[src/rtl/dsp48_counter_slice.sv]
// dsp48_counter_slice: behavioural DSP48E1 post-adder, P register and
// masked pattern detector, used as a programmable terminal counter.
//
// Ports:
//   fast_clk_i     sole clock, rising edge
//   fast_rst_n_i   asynchronous active-low reset
//   C              48-bit C operand / pattern or mask source
//   CEC, RSTC      C register enable / sync reset (RSTC wins)
//   OPMODE         {Z[6:4], Y[3:2], X[1:0]} operand selects
//   ALUMODE        0011 = Z-(X+Y+CIN), anything else = Z+X+Y+CIN
//   CARRYIN        carry into the adder
//   CEP, RSTP      P/detect enable / sync reset (RSTP wins)
//   P              48-bit P register
//   PATTERNDETECT  registered masked match of P against the pattern
//   PATTERNBDETECT registered masked match against ~pattern
//                  (only with DSP_SLICE_PATB_EN defined)
//
// Optional feature macro: DSP_SLICE_PATB_EN adds PATTERNBDETECT and
// the AUTORESET_PATDET = "RESET_MATCHB" option.

module dsp48_counter_slice #(
    parameter int unsigned CREG               = 1,
    parameter logic [47:0] MASK               = 48'h3FFF_FFFF_FFFF,
    parameter logic [47:0] PATTERN            = 48'h0,
    parameter string       SEL_PATTERN        = "PATTERN",
    parameter string       SEL_MASK           = "MASK",
    parameter string       USE_PATTERN_DETECT = "NO_PATDET",
    parameter string       AUTORESET_PATDET   = "NO_RESET"
) (
    input  logic        fast_clk_i,
    input  logic        fast_rst_n_i,
    input  logic [47:0] C,
    input  logic        CEC,
    input  logic        RSTC,
    input  logic [6:0]  OPMODE,
    input  logic [3:0]  ALUMODE,
    input  logic        CARRYIN,
    input  logic        CEP,
    input  logic        RSTP,
    output logic [47:0] P,
    output logic        PATTERNDETECT
`ifdef DSP_SLICE_PATB_EN
    ,
    output logic        PATTERNBDETECT
`endif
);

    localparam bit PAT_FROM_C = (SEL_PATTERN == "C");
    localparam bit MSK_FROM_C = (SEL_MASK == "C");
    localparam bit PD_EN      = (USE_PATTERN_DETECT == "PATDET");
    localparam bit AR_MATCH   = (AUTORESET_PATDET == "RESET_MATCH");
    localparam bit AR_NMATCH  = (AUTORESET_PATDET == "RESET_NOT_MATCH");
`ifdef DSP_SLICE_PATB_EN
    localparam bit AR_MATCHB  = (AUTORESET_PATDET == "RESET_MATCHB");
`endif

    logic [47:0] c_r;
    logic [47:0] cpath;
    logic [47:0] x_mux;
    logic [47:0] y_mux;
    logic [47:0] z_mux;
    logic [47:0] xyc;
    logic [47:0] alu;
    logic [47:0] pat;
    logic [47:0] msk;
    logic        match;
    logic        pd_past;
    logic        auto_rst;

    // C register; with CREG=0 it is left unused and trimmed.
    always_ff @(posedge fast_clk_i or negedge fast_rst_n_i) begin
        if (!fast_rst_n_i) begin
            c_r <= '0;
        end else if (RSTC) begin
            c_r <= '0;
        end else if (CEC) begin
            c_r <= C;
        end
    end

    assign cpath = (CREG != 0) ? c_r : C;

    always_comb begin
        x_mux = '0;
        y_mux = '0;
        z_mux = '0;
        case (OPMODE[1:0])
            2'b10:   x_mux = P;
            default: x_mux = '0;
        endcase
        case (OPMODE[3:2])
            2'b11:   y_mux = cpath;
            default: y_mux = '0;
        endcase
        case (OPMODE[6:4])
            3'b010:  z_mux = P;
            3'b011:  z_mux = cpath;
            default: z_mux = '0;
        endcase
    end

    assign xyc = x_mux + y_mux + {47'b0, CARRYIN};

    // Only subtract is decoded; every other ALUMODE adds.
    assign alu = (ALUMODE == 4'b0011) ? (z_mux - xyc) : (z_mux + xyc);

    assign pat   = PAT_FROM_C ? cpath : PATTERN;
    assign msk   = MSK_FROM_C ? cpath : MASK;
    assign match = (((alu ^ pat) & ~msk) == '0);

`ifdef DSP_SLICE_PATB_EN
    logic matchb;

    assign matchb = (((alu ^ ~pat) & ~msk) == '0);
`endif

    // Auto-reset looks at the registered flags, so the terminal value
    // is visible on P for exactly one cycle before the rewind.
    always_comb begin
        auto_rst = 1'b0;
        if (AR_MATCH && PATTERNDETECT) begin
            auto_rst = 1'b1;
        end
        if (AR_NMATCH && !PATTERNDETECT && pd_past) begin
            auto_rst = 1'b1;
        end
`ifdef DSP_SLICE_PATB_EN
        if (AR_MATCHB && PATTERNBDETECT) begin
            auto_rst = 1'b1;
        end
`endif
    end

    always_ff @(posedge fast_clk_i or negedge fast_rst_n_i) begin
        if (!fast_rst_n_i) begin
            P             <= '0;
            PATTERNDETECT <= 1'b0;
            pd_past       <= 1'b0;
        end else if (RSTP || auto_rst) begin
            P             <= '0;
            PATTERNDETECT <= 1'b0;
            pd_past       <= 1'b0;
        end else begin
            // pd_past tracks the flag every cycle so a falling edge
            // is seen even while CEP holds the register.
            pd_past <= PATTERNDETECT;
            if (CEP) begin
                P             <= alu;
                PATTERNDETECT <= PD_EN ? match : 1'b0;
            end
        end
    end

`ifdef DSP_SLICE_PATB_EN
    always_ff @(posedge fast_clk_i or negedge fast_rst_n_i) begin
        if (!fast_rst_n_i) begin
            PATTERNBDETECT <= 1'b0;
        end else if (RSTP || auto_rst) begin
            PATTERNBDETECT <= 1'b0;
        end else if (CEP) begin
            PATTERNBDETECT <= PD_EN ? matchb : 1'b0;
        end
    end
`endif

endmodule

[config.mk]
export PLATFORM = ihp-sg13g2
export DESIGN_NAME = dsp48_counter_slice
export DESIGN_NICKNAME = d
export VERILOG_FILES = /design/src/rtl/dsp48_counter_slice.sv
export SDC_FILE = /design/constraint.sdc
export NUM_CORES = 1
export LEC_CHECK = 0
export BUFFER_PORTS_ARGS = -buffer_cell sg13g2_buf_1
export CORE_MARGIN = 20
export CORE_UTILIZATION = 35
export CTS_CLUSTER_DIAMETER = 80
export DETAILED_ROUTE_END_ITERATION = 10
export GPL_TIMING_DRIVEN = 0
export REMOVE_ABC_BUFFERS = 1
export SYNTH_ARGS = -nofsm -noshare
export SYNTH_HDL_FRONTEND = slang
export SYNTH_SLANG_ARGS = --single-unit
[constraint.sdc]
create_clock -name fast_clk_i -period 5.7 [get_ports fast_clk_i]
set_input_delay 0.855 -clock fast_clk_i [delete_from_list [all_inputs] [get_ports fast_clk_i]]
set_output_delay 0.855 -clock fast_clk_i [all_outputs]
set_load 0.005 [all_outputs]
Word level (Yosys, flattened, before mapping)

Cells that the tools add are included.

Register bits: 97
Output and inout bits: 49

Add/sub/neg operators: 4
Reduce and logical (&&, ||, !) cells: 2
Equal/unequal tests: 5
Multiplexer cells: 10

Operators by type and width:

| kind                 | number |
|---|---|
| $mux W48             | 7 |
| $add A48 B48 Y48     | 2 |
| $pmux W48 S2         | 1 |
| $add A48 B1 Y48      | 1 |
| $sub A48 B48 Y48     | 1 |
| $eq A3 B2 Y1 const B | 2 |
| $eq A2 B2 Y1 const B | 2 |
| $eq A4 B2 Y1 const B | 1 |
| $reduce_bool A2 Y1   | 2 |
| $mux W1              | 2 |

Depth between registers and ports, before layout

Gate-level depths: netlist of run 1.

Depth in word-level cells: 8
Gate-level depth with buffers: 40
Gate-level depth less buffers: 27

Worst setup path after synthesis of run 1

No wires, ideal clock.

Path kind: input to register
From: input OPMODE[3]
To: register P[47]
Buffers on the path: 12
Setup slack: 0.321 ns
Stages: 39
Arrival: 5.256 ns
Data required time: 5.577 ns
Cell sequence: buf_8 and2_1 buf_8 and4_1 buf_4 o21ai_1 buf_4 a221oi_1 buf_4 a221oi_1 buf_4 or3_1 buf_4 a22oi_1 or3_1 buf_8 nand3_1 or4_1 [... 3 more ...] mux2_1 nor4_1 nand2_1 or4_1 a21o_1 buf_2 and4_1 or4_1 and2_1 a221oi_1 or2_1 buf_8 nor4_2 nor4_2 nor3_1 o21ai_1 xnor2_1 a21oi_2

Longest elaborated chain between the ends: 8

RTL lines:

| what                                                        | RTL line | source |
|---|---|---|
| from (decl)                                                 | 35       | `input logic [6:0] OPMODE,` |
| $eq A2 B2 Y1 *                                              | 91       | `case (OPMODE[3:2])` |
| $mux W48 *                                                  | 91       |  |
| $add A48 B48 Y48 *                                          | 102      | `assign xyc = x_mux + y_mux + {47'b0, CARRYIN};` |
| $add A48 B1 Y48 *                                           | 102      |  |
| $add A48 B48 Y48 / $sub A48 B48 Y48 (equally long branches) | 105      | `assign alu = (ALUMODE == 4'b0011) ? (z_mux - xyc) : (z_mux + xyc);` |
| $mux W48 *                                                  | 105      |  |
| $mux W48 *                                                  | 147      | `if (CEP) begin` |
| $mux W48 *                                                  | 139      | `end else if (RSTP \|\| auto_rst) begin` |
| to (signal assigned)                                        | 148      | `P <= alu;` |
| to (decl)                                                   | 40       | `output logic [47:0] P,` |

Mark *: on every way between the ends. The rest lies on a longest branch, timed or not. The select of a mux whose other input is x is not followed.
A chain may end at the register's enable or synchronous reset.

Worst setup path in the final report of run 1

From: input OPMODE[1]
To: register P[47]

Longest elaborated chain between the ends: 8

RTL lines:

| what                                                        | RTL line | source |
|---|---|---|
| $eq A2 B2 Y1 *                                              | 87       | `case (OPMODE[1:0])` |
| $mux W48 *                                                  | 87       |  |
| $add A48 B48 Y48 *                                          | 102      |  |
| $add A48 B1 Y48 *                                           | 102      |  |
| $add A48 B48 Y48 / $sub A48 B48 Y48 (equally long branches) | 105      |  |
| $mux W48 *                                                  | 105      |  |
| $mux W48 *                                                  | 147      |  |
| $mux W48 *                                                  | 139      |  |

Marks and branches as above.

==> flow_summary.toml, run 1 <==
[outcome]
outcome = "complete, but fails checks"
violated_checks = "fanout limit, setup timing"

[power_and_ir_drop]
internal-power_mw = 1.70
p_sw_share_pct = 29.9
switching_power_of_the_nets_mw = 0.726
total_leakage_power_nw = 3170
power.sequential.fraction_pct = 41.3
power.clock.fraction_pct = 27.7
p_comb_share_pct = 31.0
vdd_ir_drop_max_mv = 3.06
pwr_density_nw_per_um2 = 78.3

[global_route]
grt_pass1_wl_mm = 122
first_global_vias = 17400
remaining_global_route_overflow = 0
grtUsageTotal_pct = 9.76
number_of_antenna_violations_at_the_first_check_in_global_routing = 0
grt_max_degree = 17

[worst_setup_path]
cp_data_arrival_time_ps = 5830
crit_path_start = "OPMODE[1]"
crit_type = "primary input to flop"
critPathMaxStageDelay_ps = 250
worstPathMaxFanout = 5
critPathLaunchType = "primary input"
regToRegSetupSlack_ps = 460
reg2reg_from = "c_r[6]"
cp-end-kind = "flop"
terminus_of_the_critical_flop_to_flop_path = "P[47]"
worstRegToRegCells = 34
timing.critical_path.slowest_stage_cell = "or4_1"
critPathRequiredTime_ps = 5800

[job]
maxCapViolCount = 0

[sta]
max_slew_margin_pct = 81.7
fmax_mhz = 175
fin_hold_ws_ps = 313
unrepaired_setup_endpoints_after_global_routing = "true"
period_utilization_pct = 101
finalMaxSlewViolations = 0
hold_viol_final = 0
setup_viol = 1
setup_ws_ps = -29.1
period_minus_slack_ps = 5730
tightestPinTransition_ps = 458
fanout_violations = 1
final.setup_skew_ps = 4.76

[placement]
port_buffers = 113
postPlaceCellArea_um2 = 28400
place.gp.congestion = 0.496
placed_cells = 2610
post_detailed_placement_half_perimeter_wirelength_mm = 65.6

[cts]
clk_root_buffer_cell = "buf_16"
numCtsBuffers = 17
numClockSinks = 96
cts-root-to-sink-buffers = 2
tritoncts = "done"
path_clk_slew_ps = 30
clock_latency_ps = 230
postCtsHoldBufs = 0
htreeDepth = 4

[yosys]
syn-mean-instance-area_um2 = 11.3
synthDominantCellAreaShare_pct = 16.4
synth_seq_cells = 96
synth.most_common_cell = "nand2_1"
synth_seq_area_share_pct = 16.4
post_synth_main_area_contributors = "dfrbpq_1 16%, xnor2_1 9.0%, nand2_1 8.3%, o21ai_1 7.8%, a21oi_1 7.1%"
syn-cell-area_um2 = 28600
synth.lib_cells_used.distinct = 37
syn-instance-count = 2536
netlist_top_cells_count = "329 x nand2_1, 247 x o21ai_1, 223 x a21oi_1, 223 x buf_1, 219 x nor2_1"
yosys.area.top_type = "dfrbpq_1"
synth-warning-count = 1
synth_ff_type = "dfrbpq_1"

[worst_hold_path]
worstHoldStart = "c_r[14]"
worst_hold_path.num_cells = 2
min_delay_worst_endpoint = "c_r[14]"
hold_class = "flop to flop"

[floorplan]
ioPinCount = 115
die_height_um = 326
initial_core_util_pct = 35.8
num_rows = 74
die_w_um = 326
number_of_tapcells = 0
core_region_area_um2 = 79900
die_area_um2 = 106000

[layout]
num_antenna_cells = 0
nNetsFinal = 2831
postLayoutCellArea_um2 = 31000
post_route_cells_drive_above_1_share_pct = 4.74
fill_cells = 5280
area_growth_syn_to_layout_pct = 8.30
fin_cells = 2763

[routing]
antenna_violating_nets_post_route = 0
routed-wl-metal4_mm = 7.64
routed_wl_mm = 82.9
metal2Wirelength_mm = 39.5
via_per_inst = 6.93
routed_wire_length_per_instance_um = 30.0
metal3WireLength_mm = 35.6
route.vias.total = 19100
detail_route.iter0.violations = 1565
drt_drc_violations_left = 0
drt-pass1-iter-count = 5
[worst max path at each step]
stage	depth (start not counted)	endpoint	slack, ps
after global placement	27	P[47]	-4180
after detailed placement	35	P[47]	-2330
after global routing	37	P[47]	-200
after CTS	36	P[47]	1
after floorplan	27	P[47]	-1180
final	37	P[47]	-30
[per-layer routing]
| metal | GRT usage (%) | vias up | share of wire (%) |
|---|---|---|---|
| Metal1 | - | 9090 | - |
| Metal2 | 24.0 | 8885 | 48 |
| Metal3 | 15.1 | 1139 | 43 |
| Metal4 | 0.985 | 28 | 9.2 |
| Metal5 | 0 | - | 0.20 |
[metrics by stage]
step	utilization [%]	setup WS [ps]	setup TNS [ps]	total power [mW]
6_report	38.8	-29.1	-29.1	2.43
5_1_grt	38.8	-195	-589	2.53
4_1_cts	37.6	1.01	0	2.39
3_5_place_dp	35.6	-2330	-43330	1.69
3_3_place_gp	33.0	-4180	-119440	1.64
2_1_floorplan	-	-1180	-14390	1.44
[sequential cells by signal, summed over array words and instances (netlist names)]
signal  flops
P          48
c_r        48
[cells by family after synthesis]
kind of cell,share of synthesized area [%]
simple gates,34.9
compound gates,21.9
buf+inv,12.1
xor+xnor,11.5
flops,16.4
mux,3.17
other cells,0.0254
[power groups by stage]
stage | sequential, mW | combinational [mW] | clock, mW
finish | 1.00 | 0.753 | 0.672
global route | 1.01 | 0.820 | 0.704
CTS | 1.00 | 0.712 | 0.680
detailed placement | 1.01 | 0.683 | 0
global placement | 1.06 | 0.575 | 0
floorplan | 1.03 | 0.406 | 0
[layout by cell type, fill, tap and decap left out, drive strengths merged, types with 53 or more instances in the layout]
cell type and n:
inv 71, nand2 332, nor2 219, nand2b 89
buf 550, and2 88, xnor2 178, dfrbpq 96
nand3 76, nor3 73, nand4 53, a21oi 227
a22oi 56, o21ai 247, nor2b 62, a21o 56
[final cells by class]
type | instances | area [um2] | area share (%)
Clock buffer | 17 | 771 | 2.49
Timing Repair Buffer | 533 | 4510 | 14.5
Sequential cell | 96 | 4700 | 15.2
Tie cell | 1 | 7.26 | 0.0234
Inverter | 71 | 386 | 1.25
Multi-Input combinational cell | 2045 | 20600 | 66.5
[critical path, delay by kind of cell]
family / cells / cell delay (ps)
compound gates: 10 / 1480
xor+xnor: 2 / 270
buf+inv: 10 / 900
simple gates: 15 / 2330
[timing repair]
action                                  4_1_cts  5_1_grt
endpoints found under the setup margin       30        7
setup buffers                                78       62
pin swaps                                    51       56
resized for setup                            54       58
gates cloned                                  0        0
(Power assumes the default switching activity.)
==> run 2: changes to the inputs <==
--- a/config.mk
+++ b/config.mk
@@ -6,7 +6,7 @@
 export NUM_CORES = 1
 export LEC_CHECK = 0
 export BUFFER_PORTS_ARGS = -buffer_cell sg13g2_buf_1
-export CORE_MARGIN = 20
+export CORE_MARGIN = 25
 export CORE_UTILIZATION = 35
 export CTS_CLUSTER_DIAMETER = 80
 export DETAILED_ROUTE_END_ITERATION = 10
==> run 2 against run 1 <==
  * The flow still finishes with violations (fanout limit, setup timing)
  * Worst setup slack better by 26 ps
  * Total power rose by 0.62%
  * Routed wire length is 3.0% higher
  * Die area is 6.2% higher
  * Core utilization about the same
  * Global-route usage shrank 0.24 points
  * First-iteration DRC count grew 26%
  * Non-clock buffer count grew 44
  * Largest power group unchanged
==> flow_summary.toml, run 2 (synthesized netlist as in run 1, its figures left out) <==
[power_and_ir_drop]
power.clock.fraction_pct = 27.6
power.sequential.fraction_pct = 41.0
switching_power_of_the_nets_mw = 0.733
total_leakage_power_nw = 3200
internal-power_mw = 1.71
p_sw_share_pct = 30.0
pwr_density_nw_per_um2 = 77.8
vdd_ir_drop_max_mv = 2.78
p_comb_share_pct = 31.4

[worst_setup_path]
regToRegSetupSlack_ps = 610
reg2reg_from = "c_r[6]"
crit_top_cell = "buf_1"
cp-end-kind = "flop"
cp_data_arrival_time_ps = 5800
crit_path_start = "OPMODE[3]"
end_of_the_critical_path = "P[38]"
crit_type = "primary input to flop"
timing.critical_path.slowest_stage_cell = "nand4_1"
critPathRequiredTime_ps = 5800
worstPathMaxFanout = 7
critPathMaxStageDelay_ps = 270
critPathLaunchType = "primary input"
worstRegToRegCells = 42
terminus_of_the_critical_flop_to_flop_path = "P[38]"

[layout]
area_growth_syn_to_layout_pct = 9.71
post_route_cells_drive_above_1_share_pct = 5.42
num_antenna_cells = 0
fill_cells = 5350
top_library_cells_by_usage_in_the_layout_fill_and_taps_aside = "503 x buf_1, 326 x nand2_1, 247 x o21ai_1"
nNetsFinal = 2875
largestRegisters = "P: 48 flops, c_r: 48 flops"
most_common_cell_after_layout_fill_and_taps_aside = "buf_1"

[global_route]
grt_max_degree = 17
remaining_global_route_overflow = 0
first_global_vias = 17700
grt_pass1_wl_mm = 126
number_of_antenna_violations_at_the_first_check_in_global_routing = 0
grtUsageTotal_pct = 9.53

[outcome]
outcome = "complete, but fails checks"
violated_checks = "fanout limit, setup timing"

[sta]
fanout_violations = 1
finalMaxSlewViolations = 0
fin_setup_tns_ps = -2.76
fmax_mhz = 175
period_utilization_pct = 100
setup_ws_ps = -2.76
period_minus_slack_ps = 5700
unrepaired_setup_endpoints_after_global_routing = "true"
setup_viol = 1
hold_viol_final = 0
final.setup_skew_ps = 8.27
fin_hold_ws_ps = 314
max_slew_margin_pct = 81.7
tightestPinTransition_ps = 459

[routing]
drt_drc_violations_left = 0
routed_wl_mm = 85.4
route.vias.total = 19400
antenna_violating_nets_post_route = 0
drt-pass1-iter-count = 5
routed_wire_length_per_instance_um = 30.4
detail_route.iter0.violations = 1977
via_per_inst = 6.90

[cts]
tritoncts = "done"
clk_root_buffer_cell = "buf_16"
cts-root-to-sink-buffers = 2
postCtsHoldBufs = 0
htreeDepth = 4
numClockSinks = 96
numCtsBuffers = 17
clock_latency_ps = 230
path_clk_slew_ps = 30

[floorplan]
core_region_area_um2 = 80800
ioPinCount = 115
num_rows = 75
number_of_tapcells = 0
die_area_um2 = 113000
initial_core_util_pct = 35.4
die_w_um = 336
die_height_um = 336

[placement]
post_detailed_placement_half_perimeter_wirelength_mm = 65.8
place.gp.congestion = 0.487
port_buffers = 113
dpl_worst_slack_ps = -2380

[job]
maxCapViolCount = 0

[worst_hold_path]
hold_class = "flop to flop"
-- run 2: cell count changes in the layout (fill, tap and decap cells not counted), sizes merged --
cell  before  now
buf      550  594
-- run 2: per-layer routing --
metal	up-vias	routed length (um)	global-route usage (%)
Metal5	-	118	0
Metal4	23	9660	1.33
Metal3	1219	36400	14.6
Metal2	8952	39300	23.2
Metal1	9188	-	-
-- run 2: how the worst min path moves through the flow --
stage             from  endpoint  slack (ps)  depth (start not counted)
2_1_floorplan  c_r[41]   c_r[41]         290                          2
3_3_place_gp     P[45]     P[45]         320                          2
3_5_place_dp   c_r[14]   c_r[14]         300                          2
4_1_cts        c_r[14]   c_r[14]         310                          2
5_1_grt        c_r[14]   c_r[14]         330                          2
6_report       c_r[14]   c_r[14]         310                          2
-- run 2: stage by stage --
| stage | cell area (um2) | power [mW] | cells | utilization [%] |
|---|---|---|---|---|
| 2_1_floorplan | 25600 | 1.44 | 2213 | - |
| 3_3_place_gp | 26400 | 1.64 | 2326 | 32.6 |
| 3_5_place_dp | 28500 | 1.69 | 2614 | 35.2 |
| 4_1_cts | 30100 | 2.40 | 2715 | 37.3 |
| 5_1_grt | 31400 | 2.56 | 2807 | 38.9 |
| 6_report | 31400 | 2.44 | 2807 | 38.9 |
-- run 2: timing repair --
item                       4_1_cts  5_1_grt
setup buffers                   89       93
setup endpoints to repair       30       13
gates resized for setup         51       83
pin swaps                       52       78
-- run 2: area by class of cell --
type	count	area (um2)	share of cell area, %
sequential	96	4700	15.0
inverter	71	386	1.23
tie	1	7.26	0.0231
clock buffer	17	771	2.46
multi-input combinational	2045	20700	65.9
timing repair buffer	577	4850	15.4
-- run 2: critical path, delay by kind of cell --
kind	cells	cell delay, ps
AND/OR/NAND/NOR	14	1850
AO/OA/AOI/OAI	8	940
buffers and inverters	22	1880
XOR/XNOR	2	250
-- run 2: power groups by stage --
stage / clock, mW / combinational (mW) / sequential, mW
3_5_place_dp: 0 / 0.685 / 1.01
2_1_floorplan: 0 / 0.406 / 1.03
4_1_cts: 0.685 / 0.716 / 1.00
6_report: 0.675 / 0.768 / 1.00
5_1_grt: 0.712 / 0.842 / 1.01
3_3_place_gp: 0 / 0.577 / 1.06
==> run 3: changes to the inputs <==
--- a/config.mk
+++ b/config.mk
@@ -5,6 +5,7 @@
 export SDC_FILE = /design/constraint.sdc
 export NUM_CORES = 1
 export LEC_CHECK = 0
+export ABC_AREA = 1
 export BUFFER_PORTS_ARGS = -buffer_cell sg13g2_buf_1
 export CORE_MARGIN = 25
 export CORE_UTILIZATION = 35
==> run 3 against run 2 <==
  * The run ends with fanout limit unresolved
  * Sequential share of layout area rose by 8.3 points
  * Area after synthesis fell by 39%
  * Synthesized cell count fell by 38%
  * Global-route usage fell by 1.4 points
  * Critical path depth rose by 13
  * Routed wire length fell by 45%
  * First-iteration DRC count fell by 69%
  * Combinational power fell by 35%
  * Die area fell by 34%
==> flow_summary.toml, run 3 <==
[yosys]
synth.lib_cells_used.distinct = 32
synth.most_common_cell = "nand2_1"
synthDominantCellAreaShare_pct = 27.1
yosys.area.top_type = "dfrbpq_1"
yosys.area_share.xor_xnor_pct = 9.19
netlist_top_cells_count = "399 x nand2_1, 203 x inv_1, 178 x o21ai_1"
mux_share_of_post_synthesis_cell_area_pct = 0
synth_seq_cells = 96
synth_ff_type = "dfrbpq_1"
syn-cell-area_um2 = 17400
synth-warning-count = 1
syn-mean-instance-area_um2 = 11.0
synth-compound-area-share_pct = 16.3
syn-instance-count = 1585
synth_comb_area_leader = "simple AND/OR/NAND/NOR gates"
synth_seq_area_share_pct = 27.1
yosys.area_share.simple_pct = 38.4
post_synth_main_area_contributors = "dfrbpq_1 27%, nand2_1 17%, o21ai_1 9.3%, inv_1 6.4%, xnor2_1 5.3%"

[global_route]
grt_max_degree = 17
grtUsageTotal_pct = 8.11
number_of_antenna_violations_at_the_first_check_in_global_routing = 0
first_global_vias = 10300
remaining_global_route_overflow = 0
grt_pass1_wl_mm = 69.4

[sta]
final.setup_skew_ps = 3.96
period_utilization_pct = 99.2
fin_hold_ws_ps = 305
setup_ws_ps = 46.8
fmax_mhz = 177
unrepaired_setup_endpoints_after_global_routing = "true"
fanout_violations = 1
setup_viol = 0
finalMaxSlewViolations = 0
period_minus_slack_ps = 5650
tightestPinTransition_ps = 384
hold_viol_final = 0
max_slew_margin_pct = 84.7

[placement]
post_detailed_placement_half_perimeter_wirelength_mm = 37.3
dpl_worst_slack_ps = -1280
place.gp.congestion = 0.505
port_buffers = 113

[worst_setup_path]
critical_path.top_delay_family = "simple AND/OR/NAND/NOR gates"
critPathRequiredTime_ps = 5880
critPathMaxStageDelay_ps = 170
worstPathMaxFanout = 4
cp_data_arrival_time_ps = 5830
critPathLaunchType = "primary input"
cp.buffers_inverters = 7
crit_type = "primary input to flop"
crit_top_cell = "nand2_2"
cp-end-kind = "flop"
timing.critical_path.slowest_stage_cell = "o21ai_1"

[layout]
nNetsFinal = 1899
largestRegisters = "P: 48 flops, c_r: 48 flops"
post_route_cells_drive_above_1_share_pct = 7.97
area_growth_syn_to_layout_pct = 16.1
seqCellArea_um2 = 4700
most_common_cell_after_layout_fill_and_taps_aside = "nand2_1"
num_antenna_cells = 0
multiInputGateArea_um2 = 11300
top_library_cells_by_usage_in_the_layout_fill_and_taps_aside = "370 x nand2_1, 261 x buf_1, 198 x inv_1"
fill_cells = 3215
finalCoreUtilization_pct = 41.4

[floorplan]
num_rows = 58
die_area_um2 = 74400
die_w_um = 273
initial_core_util_pct = 35.7
core_region_area_um2 = 48700
ioPinCount = 115
number_of_tapcells = 0
die_height_um = 273

[routing]
routed-wl-metal4_mm = 1.82
antenna_violating_nets_post_route = 0
route.vias.total = 10900
detail_route.iter0.violations = 612
metal3WireLength_mm = 21.7
via_per_inst = 5.93
drt_drc_violations_left = 0
routed_wire_length_per_instance_um = 25.6
drt-pass1-iter-count = 4
metal2Wirelength_mm = 23.4
routed_wl_mm = 46.9

[outcome]
outcome = "complete, but fails checks"
violated_checks = "fanout limit"

[cts]
clock_latency_ps = 300
htreeDepth = 4
cts-root-to-sink-buffers = 2
tritoncts = "done"
numCtsBuffers = 17
numClockSinks = 96
clk_root_buffer_cell = "buf_8"
path_clk_slew_ps = 30

[power_and_ir_drop]
vdd_ir_drop_max_mv = 2.81
pwr_density_nw_per_um2 = 108
total_leakage_power_nw = 1860

[worst_hold_path]
hold_class = "flop to flop"

[job]
maxCapViolCount = 0
[run 3: cell types whose count changed after synthesis, moves of 41 or more]
cell / before / now
nand4_1: 53 / 6
o21ai_1: 247 / 178
a21o_1: 56 / 4
inv_1: 71 / 203
buf_1: 223 / 46
nor2_1: 219 / 112
a21oi_1: 223 / 67
and2_1: 88 / 3
buf_4: 42 / 1
a221oi_1: 43 / 0
nand2_1: 329 / 399
xnor2_1: 178 / 63
mux2_1: 50 / 0
[run 3: cells by family (layout without fill, tap and decap cells)]
family | count (synthesis) | count (layout)
compound gates | 301 | 301
other cells | 1 | 1
simple gates | 816 | 816
flops | 96 | 96
buf+inv | 261 | 507
xor+xnor | 110 | 110
[run 3: final timing paths]
check | from | to | slack, ps | cells after the start
hold / removal | c_r[47] | c_r[47] | 310 | 2
min in group asynchronous | fast_rst_n_i | c_r[40] | 1120 | 2
setup reg to reg | P[0] | P[47] | 550 | 55
setup / recovery | OPMODE[0] | P[47] | 50 | 59
hold reg to reg | c_r[47] | c_r[47] | 310 | 2
max in group asynchronous | fast_rst_n_i | P[25] | 4030 | 4
[run 3: worst min-delay path: cells and delay by family, from the launching register on]
family | cells | cell delay [ps]
AND/OR/NAND/NOR | 1 | 50
AO/OA/AOI/OAI | 1 | 40
flip-flops | 1 | 190
[run 3: power by group]
group | switching, mW | internal (mW)
combinational | 0.305 | 0.191
clock | 0.225 | 0.420
sequential | 0.0406 | 0.998
[run 3: per-stage QoR]
| step | TNS, ps | cell area (um2) | total power [mW] | cells |
|---|---|---|---|---|
| 2_1_floorplan | -260 | 17000 | 1.35 | 1534 |
| 3_3_place_gp | -45980 | 17800 | 1.48 | 1647 |
| 3_5_place_dp | -14680 | 18500 | 1.51 | 1744 |
| 4_1_cts | 0 | 19500 | 2.16 | 1782 |
| 5_1_grt | -1920 | 20200 | 2.28 | 1831 |
| 6_report | 0 | 20200 | 2.18 | 1831 |
[run 3: final cells by class]
cell class | count | area share, %
repair buffers | 280 | 11.2
clock buffers | 17 | 3.71
flip-flops and latches | 96 | 23.3
inverters | 210 | 5.92
multi-input cells | 1227 | 55.8
tie cells | 1 | 0.0360
[run 3: repair_timing]
item | in CTS | in global routing
cloned | 0 | 0
hold buffers | 0 | 0
setup buffers | 26 | 50
pin swaps | 10 | 35
gates resized for setup | 22 | 62
setup endpoints to repair | 16 | 14
[run 3: layer usage]
metal,part of all wire [%],vias to the layer above,track usage [%]
Metal5,0.081,-,0
Metal4,3.9,6,0.0349
Metal3,46,319,13.6
Metal2,50,4908,19.4
Metal1,-,5629,-
